### src/rtl/pc_branch_unit_if.sv
`default_nettype none
// ============================================================================
//  Module   : pc_branch_unit_if
//  Purpose  : Bundles the control, operand and status signals exchanged
//             between the core sequencer and the PC / branch-resolution unit.
//             clk and reset stay outside the bundle as plain ports.
//  Modports : master - core side (drives requests, observes PC/status)
//             slave  - pc_branch_unit side
//  Signals  : stall, pc_adv, fetch_latch, tgt_latch, imm,
//             br_valid/br_ready, br_funct3, rs1, rs2,
//             jmp_valid, jmp_target,
//             pc, old_pc, redirect_done, taken, misalign_trap, fault_addr,
//             br_count, taken_count
//  Revision : 1.0  initial release
// ============================================================================
interface pc_branch_unit_if #(
  parameter int XLEN  = 32,
  parameter int CNT_W = 16
) ();
  logic             stall;
  logic             pc_adv;
  logic             fetch_latch;
  logic             tgt_latch;
  logic [XLEN-1:0]  imm;
  logic             br_valid;
  logic             br_ready;
  logic [2:0]       br_funct3;
  logic [XLEN-1:0]  rs1;
  logic [XLEN-1:0]  rs2;
  logic             jmp_valid;
  logic [XLEN-1:0]  jmp_target;
  logic [XLEN-1:0]  pc;
  logic [XLEN-1:0]  old_pc;
  logic             redirect_done;
  logic             taken;
  logic             misalign_trap;
  logic [XLEN-1:0]  fault_addr;
  logic [CNT_W-1:0] br_count;
  logic [CNT_W-1:0] taken_count;

  modport master (
    output stall, pc_adv, fetch_latch, tgt_latch, imm,
    output br_valid, br_funct3, rs1, rs2, jmp_valid, jmp_target,
    input  br_ready, pc, old_pc, redirect_done, taken, misalign_trap,
    input  fault_addr, br_count, taken_count
  );

  modport slave (
    input  stall, pc_adv, fetch_latch, tgt_latch, imm,
    input  br_valid, br_funct3, rs1, rs2, jmp_valid, jmp_target,
    output br_ready, pc, old_pc, redirect_done, taken, misalign_trap,
    output fault_addr, br_count, taken_count
  );
endinterface
`default_nettype wire

### src/rtl/pc_branch_unit.sv
`default_nettype none
// ============================================================================
//  Module   : pc_branch_unit
//  Purpose  : PC / branch-resolution unit for the multicycle RISC-V core.
//             Owns PC, OldPC and BranchTarget, resolves the B-type
//             conditions with a private comparator, clears JALR bit 0,
//             redirects misaligned targets to TRAP_VECTOR and keeps
//             saturating branch statistics.
//  Ports    : clk   - core clock
//             reset - synchronous, active-high reset
//             bus   - pc_branch_unit_if.slave (requests, operands, status)
//  Revision : 1.0  initial release
// ============================================================================
module pc_branch_unit #(
  parameter int              XLEN         = 32,
  parameter logic [XLEN-1:0] RESET_VECTOR = 'h1000,
  parameter logic [XLEN-1:0] TRAP_VECTOR  = 'h0100,
  parameter int              IALIGN       = 32,
  parameter int              CNT_W        = 16
) (
  input wire              clk,
  input wire              reset,
  pc_branch_unit_if.slave bus
);

  typedef enum logic [0:0] {
    S_IDLE = 1'b0,
    S_EVAL = 1'b1
  } state_t;

  localparam logic [XLEN-1:0]  c_pc_step = XLEN'(4);
  localparam logic [CNT_W-1:0] c_cnt_one = CNT_W'(1);

  state_t           state_q,         state_d;
  logic [XLEN-1:0]  pc_q,            pc_d;
  logic [XLEN-1:0]  old_pc_q,        old_pc_d;
  logic [XLEN-1:0]  tgt_q,           tgt_d;
  logic [XLEN-1:0]  fault_addr_q,    fault_addr_d;
  logic [2:0]       funct3_q,        funct3_d;
  logic [XLEN-1:0]  rs1_q,           rs1_d;
  logic [XLEN-1:0]  rs2_q,           rs2_d;
  logic [CNT_W-1:0] br_count_q,      br_count_d;
  logic [CNT_W-1:0] taken_count_q,   taken_count_d;
  logic             redirect_done_q, redirect_done_d;
  logic             taken_q,         taken_d;
  logic             misalign_trap_q, misalign_trap_d;

  logic [XLEN-1:0]  w_align_mask;
  logic [XLEN-1:0]  w_jmp_target;
  logic             w_jmp_misaligned;
  logic             w_tgt_misaligned;
  logic             w_cond_taken;

  // Low address bits that must be zero for a legal instruction address.
  generate
    if (IALIGN == 16) begin : g_ialign16
      assign w_align_mask = {{(XLEN-1){1'b0}}, 1'b1};
    end else begin : g_ialign32
      assign w_align_mask = {{(XLEN-2){1'b0}}, 2'b11};
    end
  endgenerate

  // JALR semantics: bit 0 is cleared before the alignment check, so with
  // 16-bit alignment a jump can never trap.
  assign w_jmp_target     = {bus.jmp_target[XLEN-1:1], 1'b0};
  assign w_jmp_misaligned = |(w_jmp_target & w_align_mask);
  assign w_tgt_misaligned = |(tgt_q & w_align_mask);

  // Comparator works on the operands captured at acceptance so the
  // register file may move on while the branch is evaluated.
  always_comb begin
    w_cond_taken = 1'b0;
    case (funct3_q)
      3'b000:  w_cond_taken = (rs1_q == rs2_q);
      3'b001:  w_cond_taken = (rs1_q != rs2_q);
      3'b100:  w_cond_taken = ($signed(rs1_q) <  $signed(rs2_q));
      3'b101:  w_cond_taken = ($signed(rs1_q) >= $signed(rs2_q));
      3'b110:  w_cond_taken = (rs1_q <  rs2_q);
      3'b111:  w_cond_taken = (rs1_q >= rs2_q);
      default: w_cond_taken = 1'b0;
    endcase
  end

  always_comb begin
    state_d         = state_q;
    pc_d            = pc_q;
    old_pc_d        = old_pc_q;
    tgt_d           = tgt_q;
    fault_addr_d    = fault_addr_q;
    funct3_d        = funct3_q;
    rs1_d           = rs1_q;
    rs2_d           = rs2_q;
    br_count_d      = br_count_q;
    taken_count_d   = taken_count_q;
    // Pulses hold while stalled so the consumer cannot miss them.
    redirect_done_d = redirect_done_q;
    taken_d         = taken_q;
    misalign_trap_d = misalign_trap_q;

    if (!bus.stall) begin
      redirect_done_d = 1'b0;
      taken_d         = 1'b0;
      misalign_trap_d = 1'b0;

      // tgt uses old_pc_q, i.e. the value before a same-cycle fetch_latch.
      if (bus.fetch_latch) old_pc_d = pc_q;
      if (bus.tgt_latch)   tgt_d    = old_pc_q + bus.imm;

      case (state_q)
        S_IDLE: begin
          if (bus.jmp_valid) begin
            redirect_done_d = 1'b1;
            taken_d         = 1'b1;
            if (w_jmp_misaligned) begin
              pc_d            = TRAP_VECTOR;
              fault_addr_d    = w_jmp_target;
              misalign_trap_d = 1'b1;
            end else begin
              pc_d = w_jmp_target;
            end
          end else if (bus.br_valid) begin
            funct3_d = bus.br_funct3;
            rs1_d    = bus.rs1;
            rs2_d    = bus.rs2;
            state_d  = S_EVAL;
          end else if (bus.pc_adv) begin
            pc_d = pc_q + c_pc_step;
          end
        end

        S_EVAL: begin
          state_d         = S_IDLE;
          redirect_done_d = 1'b1;
          taken_d         = w_cond_taken;
          if (br_count_q != {CNT_W{1'b1}}) br_count_d = br_count_q + c_cnt_one;
          if (w_cond_taken) begin
            if (taken_count_q != {CNT_W{1'b1}}) begin
              taken_count_d = taken_count_q + c_cnt_one;
            end
            if (w_tgt_misaligned) begin
              pc_d            = TRAP_VECTOR;
              fault_addr_d    = tgt_q;
              misalign_trap_d = 1'b1;
            end else begin
              pc_d = tgt_q;
            end
          end else begin
            pc_d = old_pc_q + c_pc_step;
          end
        end

        default: state_d = S_IDLE;
      endcase
    end
  end

  always_ff @(posedge clk) begin
    if (reset) begin
      state_q         <= S_IDLE;
      pc_q            <= RESET_VECTOR;
      old_pc_q        <= RESET_VECTOR;
      tgt_q           <= '0;
      fault_addr_q    <= '0;
      funct3_q        <= '0;
      rs1_q           <= '0;
      rs2_q           <= '0;
      br_count_q      <= '0;
      taken_count_q   <= '0;
      redirect_done_q <= 1'b0;
      taken_q         <= 1'b0;
      misalign_trap_q <= 1'b0;
    end else begin
      state_q         <= state_d;
      pc_q            <= pc_d;
      old_pc_q        <= old_pc_d;
      tgt_q           <= tgt_d;
      fault_addr_q    <= fault_addr_d;
      funct3_q        <= funct3_d;
      rs1_q           <= rs1_d;
      rs2_q           <= rs2_d;
      br_count_q      <= br_count_d;
      taken_count_q   <= taken_count_d;
      redirect_done_q <= redirect_done_d;
      taken_q         <= taken_d;
      misalign_trap_q <= misalign_trap_d;
    end
  end

  assign bus.br_ready      = (state_q == S_IDLE) & ~bus.jmp_valid & ~bus.stall;
  assign bus.pc            = pc_q;
  assign bus.old_pc        = old_pc_q;
  assign bus.redirect_done = redirect_done_q;
  assign bus.taken         = taken_q;
  assign bus.misalign_trap = misalign_trap_q;
  assign bus.fault_addr    = fault_addr_q;
  assign bus.br_count      = br_count_q;
  assign bus.taken_count   = taken_count_q;

endmodule
`default_nettype wire

### src/flat_wrapper.sv
// flat-port wrapper written by rule: the top's interface ports become plain ports
module pc_branch_unit_flat 
#(
  parameter int              XLEN         = 32,
  parameter logic [XLEN-1:0] RESET_VECTOR = 'h1000,
  parameter logic [XLEN-1:0] TRAP_VECTOR  = 'h0100,
  parameter int              IALIGN       = 32,
  parameter int              CNT_W        = 16
)
  (clk, reset, bus_stall, bus_pc_adv, bus_fetch_latch, bus_tgt_latch, bus_imm, bus_br_valid, bus_br_funct3, bus_rs1, bus_rs2, bus_jmp_valid, bus_jmp_target, bus_br_ready, bus_pc, bus_old_pc, bus_redirect_done, bus_taken, bus_misalign_trap, bus_fault_addr, bus_br_count, bus_taken_count);
  pc_branch_unit_if #(.XLEN(XLEN), .CNT_W(CNT_W)) bus_i ();
  input wire clk;
  input wire reset;
  input wire logic [$bits(bus_i.stall)-1:0] bus_stall;
  input wire logic [$bits(bus_i.pc_adv)-1:0] bus_pc_adv;
  input wire logic [$bits(bus_i.fetch_latch)-1:0] bus_fetch_latch;
  input wire logic [$bits(bus_i.tgt_latch)-1:0] bus_tgt_latch;
  input wire logic [$bits(bus_i.imm)-1:0] bus_imm;
  input wire logic [$bits(bus_i.br_valid)-1:0] bus_br_valid;
  input wire logic [$bits(bus_i.br_funct3)-1:0] bus_br_funct3;
  input wire logic [$bits(bus_i.rs1)-1:0] bus_rs1;
  input wire logic [$bits(bus_i.rs2)-1:0] bus_rs2;
  input wire logic [$bits(bus_i.jmp_valid)-1:0] bus_jmp_valid;
  input wire logic [$bits(bus_i.jmp_target)-1:0] bus_jmp_target;
  output wire logic [$bits(bus_i.br_ready)-1:0] bus_br_ready;
  output wire logic [$bits(bus_i.pc)-1:0] bus_pc;
  output wire logic [$bits(bus_i.old_pc)-1:0] bus_old_pc;
  output wire logic [$bits(bus_i.redirect_done)-1:0] bus_redirect_done;
  output wire logic [$bits(bus_i.taken)-1:0] bus_taken;
  output wire logic [$bits(bus_i.misalign_trap)-1:0] bus_misalign_trap;
  output wire logic [$bits(bus_i.fault_addr)-1:0] bus_fault_addr;
  output wire logic [$bits(bus_i.br_count)-1:0] bus_br_count;
  output wire logic [$bits(bus_i.taken_count)-1:0] bus_taken_count;
  assign bus_i.stall = bus_stall;
  assign bus_i.pc_adv = bus_pc_adv;
  assign bus_i.fetch_latch = bus_fetch_latch;
  assign bus_i.tgt_latch = bus_tgt_latch;
  assign bus_i.imm = bus_imm;
  assign bus_i.br_valid = bus_br_valid;
  assign bus_i.br_funct3 = bus_br_funct3;
  assign bus_i.rs1 = bus_rs1;
  assign bus_i.rs2 = bus_rs2;
  assign bus_i.jmp_valid = bus_jmp_valid;
  assign bus_i.jmp_target = bus_jmp_target;
  assign bus_br_ready = bus_i.br_ready;
  assign bus_pc = bus_i.pc;
  assign bus_old_pc = bus_i.old_pc;
  assign bus_redirect_done = bus_i.redirect_done;
  assign bus_taken = bus_i.taken;
  assign bus_misalign_trap = bus_i.misalign_trap;
  assign bus_fault_addr = bus_i.fault_addr;
  assign bus_br_count = bus_i.br_count;
  assign bus_taken_count = bus_i.taken_count;
  pc_branch_unit #(.XLEN(XLEN), .RESET_VECTOR(RESET_VECTOR), .TRAP_VECTOR(TRAP_VECTOR), .IALIGN(IALIGN), .CNT_W(CNT_W)) u_core (.clk(clk), .reset(reset), .bus(bus_i));
endmodule
### config.mk
export PLATFORM = asap7
export DESIGN_NAME = pc_branch_unit_flat
export DESIGN_NICKNAME = d
export VERILOG_FILES = /design/src/rtl/pc_branch_unit_if.sv /design/src/rtl/pc_branch_unit.sv /design/src/flat_wrapper.sv
export SDC_FILE = /design/constraint.sdc
export NUM_CORES = 1
export LEC_CHECK = 0
export BUFFER_PORTS_ARGS = -buffer_cell BUFx2_ASAP7_75t_R
export CAP_MARGIN = 20
export CORE_MARGIN = 2
export CORE_UTILIZATION = 45
export CORNER = WC
export DETAILED_ROUTE_END_ITERATION = 8
export PLACE_DENSITY_LB_ADDON = 0.08
export SLEW_MARGIN = 20
export SYNTH_ARGS = -nofsm -noshare
export SYNTH_HDL_FRONTEND = slang
export SYNTH_SLANG_ARGS = --single-unit
### constraint.sdc
# times in ps, capacitances in fF
create_clock -name clk -period 790 [get_ports clk]
set_clock_uncertainty 5 [all_clocks]
set_input_delay 39.5 -clock clk [delete_from_list [all_inputs] [get_ports clk]]
set_output_delay 39.5 -clock clk [all_outputs]
set_load 5 [all_outputs]
== Yosys cells after proc, flatten, opt, wreduce, memory -nomap -nowiden ==
Index checks and enable logic that the tools add are counted.

* Multiplexer cells: 24
* Add/subtract/negate cells: 5
* Order comparisons: 4
* Bitwise logic cells: 5
* Reductions and logical operators: 9
* Eq/ne operators: 15

{| class="wikitable"
|+ Operators with widths
! kind !! count
|-
| two-way mux 32 bit || 10
|-
| case mux 32 bit (2 select lines) || 2
|-
| adder 32 x 3 -> 32 bit (second input constant) || 2
|-
| >= comparator 32 bit || 2
|-
| less-than comparator 32 bit || 2
|-
| adder 16 x 1 -> 16 bit (second input constant) || 2
|-
| adder 32 bit || 1
|-
| == test 32 bit || 1
|-
| != test 16 bit (second input constant) || 2
|-
| != test 32 bit || 1
|-
| == test 3 bit (second input constant) || 4
|-
| != test 2 bit (second input constant) || 4
|-
| case mux 1 bit (2 select lines) || 4
|-
| AND reduction 4 bit || 2
|-
| two-way mux 1 bit || 7
|-
| != test 3 bit (second input constant) || 2
|-
| case mux 1 bit (6 select lines) || 1
|-
| AND reduction 3 bit || 2
|-
| AND reduction 5 bit || 1
|-
| AND reduction 2 bit || 2
|-
| == test 3 x 1 -> 1 bit (second input constant) || 1
|-
| logical NOT 3 bit || 1
|-
| NOT 1 bit || 3
|-
| bitwise AND 1 bit || 2
|-
| OR reduction 2 bit || 1
|}

* Bits in registers: 231
* Word-level logic and storage cells: 75
* Input port bits: 139
* Output and inout port bits: 132

== Longest topological paths before layout ==
* Word-level depth: 5
* Mapped depth: 14
* Depth with buffers taken out: 14

== Worst setup path after synthesis ==
No wires, ideal clock.

* Path type: register to register
* Start: register u_core.old_pc_q[2], in the netlist u_core.bus.old_pc[2]
* End: register u_core.pc_q[30], in the netlist u_core.bus.pc[30]
* Required time: 774.1 ps
* Path buffers: 1
* Data arrival time: 837.2 ps
* Clock period less this slack: 853.1 ps
* Path slack: -63.1 ps
* Setup time: 10.9 ps
* Cell stages (with the launch flop): 13
* Cell sequence: DFFHQNx1 BUFx2 OR5x1 OR5x1 OR4x1 OR5x1 OR4x1 OR3x1 OR3x1 OR2x2 XNOR2x1 OR3x1 AO33x2

* Cells in the longest elaborated chain, start to end: 3

{| class="wikitable"
|+ Ends and longest elaborated chain
! what !! RTL line !! RTL
|-
| start, declared || pc_branch_unit.sv:36 || <nowiki>logic [XLEN-1:0] old_pc_q, old_pc_d;</nowiki>
|-
| start signal, assigned || pc_branch_unit.sv:175 || <nowiki>old_pc_q <= old_pc_d;</nowiki>
|-
| adder 32 x 3 -> 32 bit || pc_branch_unit.sv:148 || <nowiki>pc_d = old_pc_q + c_pc_step;</nowiki>
|-
| two-way mux 32 bit || pc_branch_unit.sv:136 || <nowiki>if (w_cond_taken) begin</nowiki>
|-
| case mux 32 bit (2 select lines) || pc_branch_unit.sv:109 || <nowiki>case (state_q)</nowiki>
|-
| end signal, assigned || pc_branch_unit.sv:174 || <nowiki>pc_q <= pc_d;</nowiki>
|-
| end, declared || pc_branch_unit.sv:35 || <nowiki>logic [XLEN-1:0] pc_q, pc_d;</nowiki>
|}

No other way between the ends.
A chain may end at the register's enable or synchronous reset.

== Worst setup path after layout ==
* Start: register u_core.old_pc_q[6], in the netlist u_core.bus.old_pc[6]
* End: register u_core.pc_q[30], in the netlist u_core.bus.pc[30]

Same word-level chain as after synthesis.

==> impl_metrics.py <==
metrics = {
    "route": {
        "wl_per_cell_um": 2.74,
        "first_pass_iters": 4,
        "drt-initial-drc-count": 386,
        "postRouteAntennaNets": 0,
        "wl_um": 6480,
        "routed_via_density": 7.87,
        "num_vias": 18630,
        "drc": 0,
    },
    "grt": {
        "gr-total-overflow": 0,
        "grt_pass1_vias": 16626,
        "grt.total_usage_pct": 10.6,
        "grt_first_pass_wirelength_um": 9550,
        "gr-usage-m2_pct": 24.8,
        "grt_max_degree": 87,
        "busiest_layer": "M2",
        "grtUsagem3_pct": 21.0,
        "grt_use_m4_pct": 2.90,
    },
    "finish": {
        "drive_gt1_share_pct": 48.3,
        "design_area_sq_um": 263,
        "multi_input_area_sq_um": 134,
        "areaGrowthSynthToFinish_pct": 14.8,
        "final_common_cell": "BUFx2",
        "n_antenna_cell": 0,
        "seq_area_sq_um": 67.4,
        "final_cell_mix": "504 x BUFx2, 233 x INVx1, 230 x DFFHQNx1",
        "fill_cells": 2781,
        "nets": 2330,
    },
    "synth": {
        "postSynthCellCount": 1885,
        "synth_top_cells_by_area": "DFFHQNx1 29%, OA211x2 9.4%, BUFx2 7.6%",
        "syn-num-nets": 2025,
        "ys_types": 39,
        "yosysTopAreaCellShare_pct": 29.4,
        "synth_area_leader_cell": "DFFHQNx1",
        "async_reset_ff_share_pct": 0,
        "synth_area_sq_um": 229,
        "synth-seq-cells": 231,
        "postSynthAreaPerCell_sq_um": 0.122,
        "synthFlopType": "DFFHQNx1",
        "ys_warn_count": 1,
        "synth-seq-area-share_pct": 29.4,
    },
    "floorplanning": {
        "core_area_sq_um": 505,
        "ios": 271,
        "dieArea_sq_um": 706,
        "placementRows": 83,
        "start_util_pct": 45.4,
        "fp.dieW_um": 26.6,
        "die_h_um": 26.6,
    },
    "timing": {
        "layout_min_cycle_time_ps": 782,
        "fmax_mhz": 1280,
        "setup_violations": 0,
        "grt_setup_unrepaired": "true",
        "min_period_over_period_pct": 98.9,
        "drv_slew": 0,
        "relSlewSlack_pct": 25.2,
        "fin_ws_ps": 8.36,
        "hold_viol_final": 0,
        "tightest_slew_ps": 239,
    },
    "status": {
        "status": "completed",
    },
    "pwr": {
        "ir_worst_vdd_mv": 1.61,
        "power_density_nw_per_um2": 2840,
        "power_leakage_uw": 3.31,
    },
    "placed_design": {
        "port_buffers": 269,
        "place_hpwl_um": 4820,
        "gp_congestion": 0.573,
        "placed_area_sq_um": 243,
        "post-place-ws_ps": -13.7,
    },
    "clocking": {
        "clk_path_buf_depth": 3,
        "clk_latency_ps": 128,
        "cts_max_level": 1,
        "cts_sinks": 231,
        "cts_buffers": 17,
        "clk_pin_slew_worst_paths_ps": 22,
        "cts_tree": "done",
        "clockRootBuffer": "BUFx8",
    },
    "worst_setup_path": {
        "crit_path_end_kind": "flip-flop",
        "critPathLaunchType": "flip-flop",
        "cp.required_ps": 896,
        "worstPathMaxFanout": 3,
        "critical_path_class": "reg2reg",
        "critPathArrivalTime_ps": 887,
    },
    "worst_hold_path": {
        "holdCritPathClass": "in2reg",
    },
    "flow_run": {
        "cap_violations": 0,
    },
}
## cells in the mapped netlist (11+ instances only)
cell type	number
BUFx2	238
INVx1	236
DFFHQNx1	231
OA211x2	184
AO21x1	172
NAND2x1	106
XNOR2x2	88
AND2x2	75
AND3x1	72
OR3x1	72
AOI221x1	42
NOR2x1	39
OR2x2	33
XOR2x2	32
OA21x2	31
OAI21x1	29
MAJx2	27
AO221x1	23
OR4x1	23
AO22x1	19
AOI21x1	17
OA31x2	17
AND4x1	15
AOI211x1	12
OR5x1	11
## registers in the layout (all words and copies together) (netlist names), 3 cells and up
name	flops
u_core.funct3_q	3
u_core.bus.fault_addr	32
u_core.bus.old_pc	32
u_core.rs1_q	32
u_core.bus.br_count	16
u_core.rs2_q	32
u_core.bus.pc	32
u_core.bus.taken_count	16
u_core.tgt_q	32
## per-layer routing
| layer | vias up | wire [um] |
|---|---|---|
| M7 | - | 0 |
| M6 | 0 | 3 |
| M5 | 2 | 249 |
| M4 | 203 | 627 |
| M3 | 1098 | 2990 |
| M2 | 10245 | 2610 |
| M1 | 7082 | - |
## cell type report
type | instances | area share [%]
Timing Repair Buffer | 524 | 15.1
Sequential cell | 231 | 25.6
Clock buffer | 26 | 2.22
Tap cell | 166 | 1.84
Multi-Input combinational cell | 1180 | 51.1
Clock inverter | 3 | 0.238
Inverter | 236 | 3.96
## worst paths after layout
check	from	cells past startpoint	to	slack, ps
setup / recovery	u_core.bus.old_pc[6]	11	u_core.bus.pc[30]	8
hold / removal	bus_stall	3	u_core.bus.misalign_trap	5
setup reg to reg	u_core.bus.old_pc[6]	11	u_core.bus.pc[30]	8
hold reg to reg	u_core.bus.taken_count[9]	1	u_core.bus.taken_count[9]	79
## repair_timing
| action | CTS | global route |
|---|---|---|
| endpoints found under the setup margin | 48 | 50 |
| hold endpoints to repair | 110 | 0 |
| gates cloned | 0 | 0 |
| hold buffers | 170 | 0 |
| setup buffers | 5 | 5 |
| resized for setup | 2 | 6 |
| pin swaps | 1 | 4 |
## logic make-up after synthesis
family,after synthesis,share of synthesized area (%)
AND/OR/NAND/NOR,456,18.1
buffers and inverters,474,12.1
AO/OA/AOI/OAI,575,30.4
adder cells (fa/ha/maj),28,1.63
flip-flops,231,29.4
XOR/XNOR,121,8.47
## through the flow
stage	instances	total power [uW]	hold WS (ps)	util, %	setup TNS, ps
6_report	2366	746	4.74	52.2	0
5_1_grt	2366	768	2.18	52.2	-6.14
4_1_cts	2359	748	1.54	51.9	0
3_5_place_dp	2155	515	79.3	48.1	-151
3_3_place_gp	2153	514	80.3	48.0	-24.2
2_1_floorplan	1885	479	75.6	-	-71.3
## where the power goes
group | internal, uW | switching, uW
Sequential | 293 | 13.8
Combinational | 106 | 105
Clock | 120 | 105
## worst max-delay path: stages, from the launching register on
cell,delay [ps]
DFFHQNx1,80
OR5x1,89
OR5x1,86
OR4x1,71
OR5x1,74
OR4x1,69
OR3x1,56
OR3x1,49
OR2x2,46
XNOR2x1,36
OR3x1,43
AO33x2,59
Note: power is estimated with default switching activity, not from simulation.
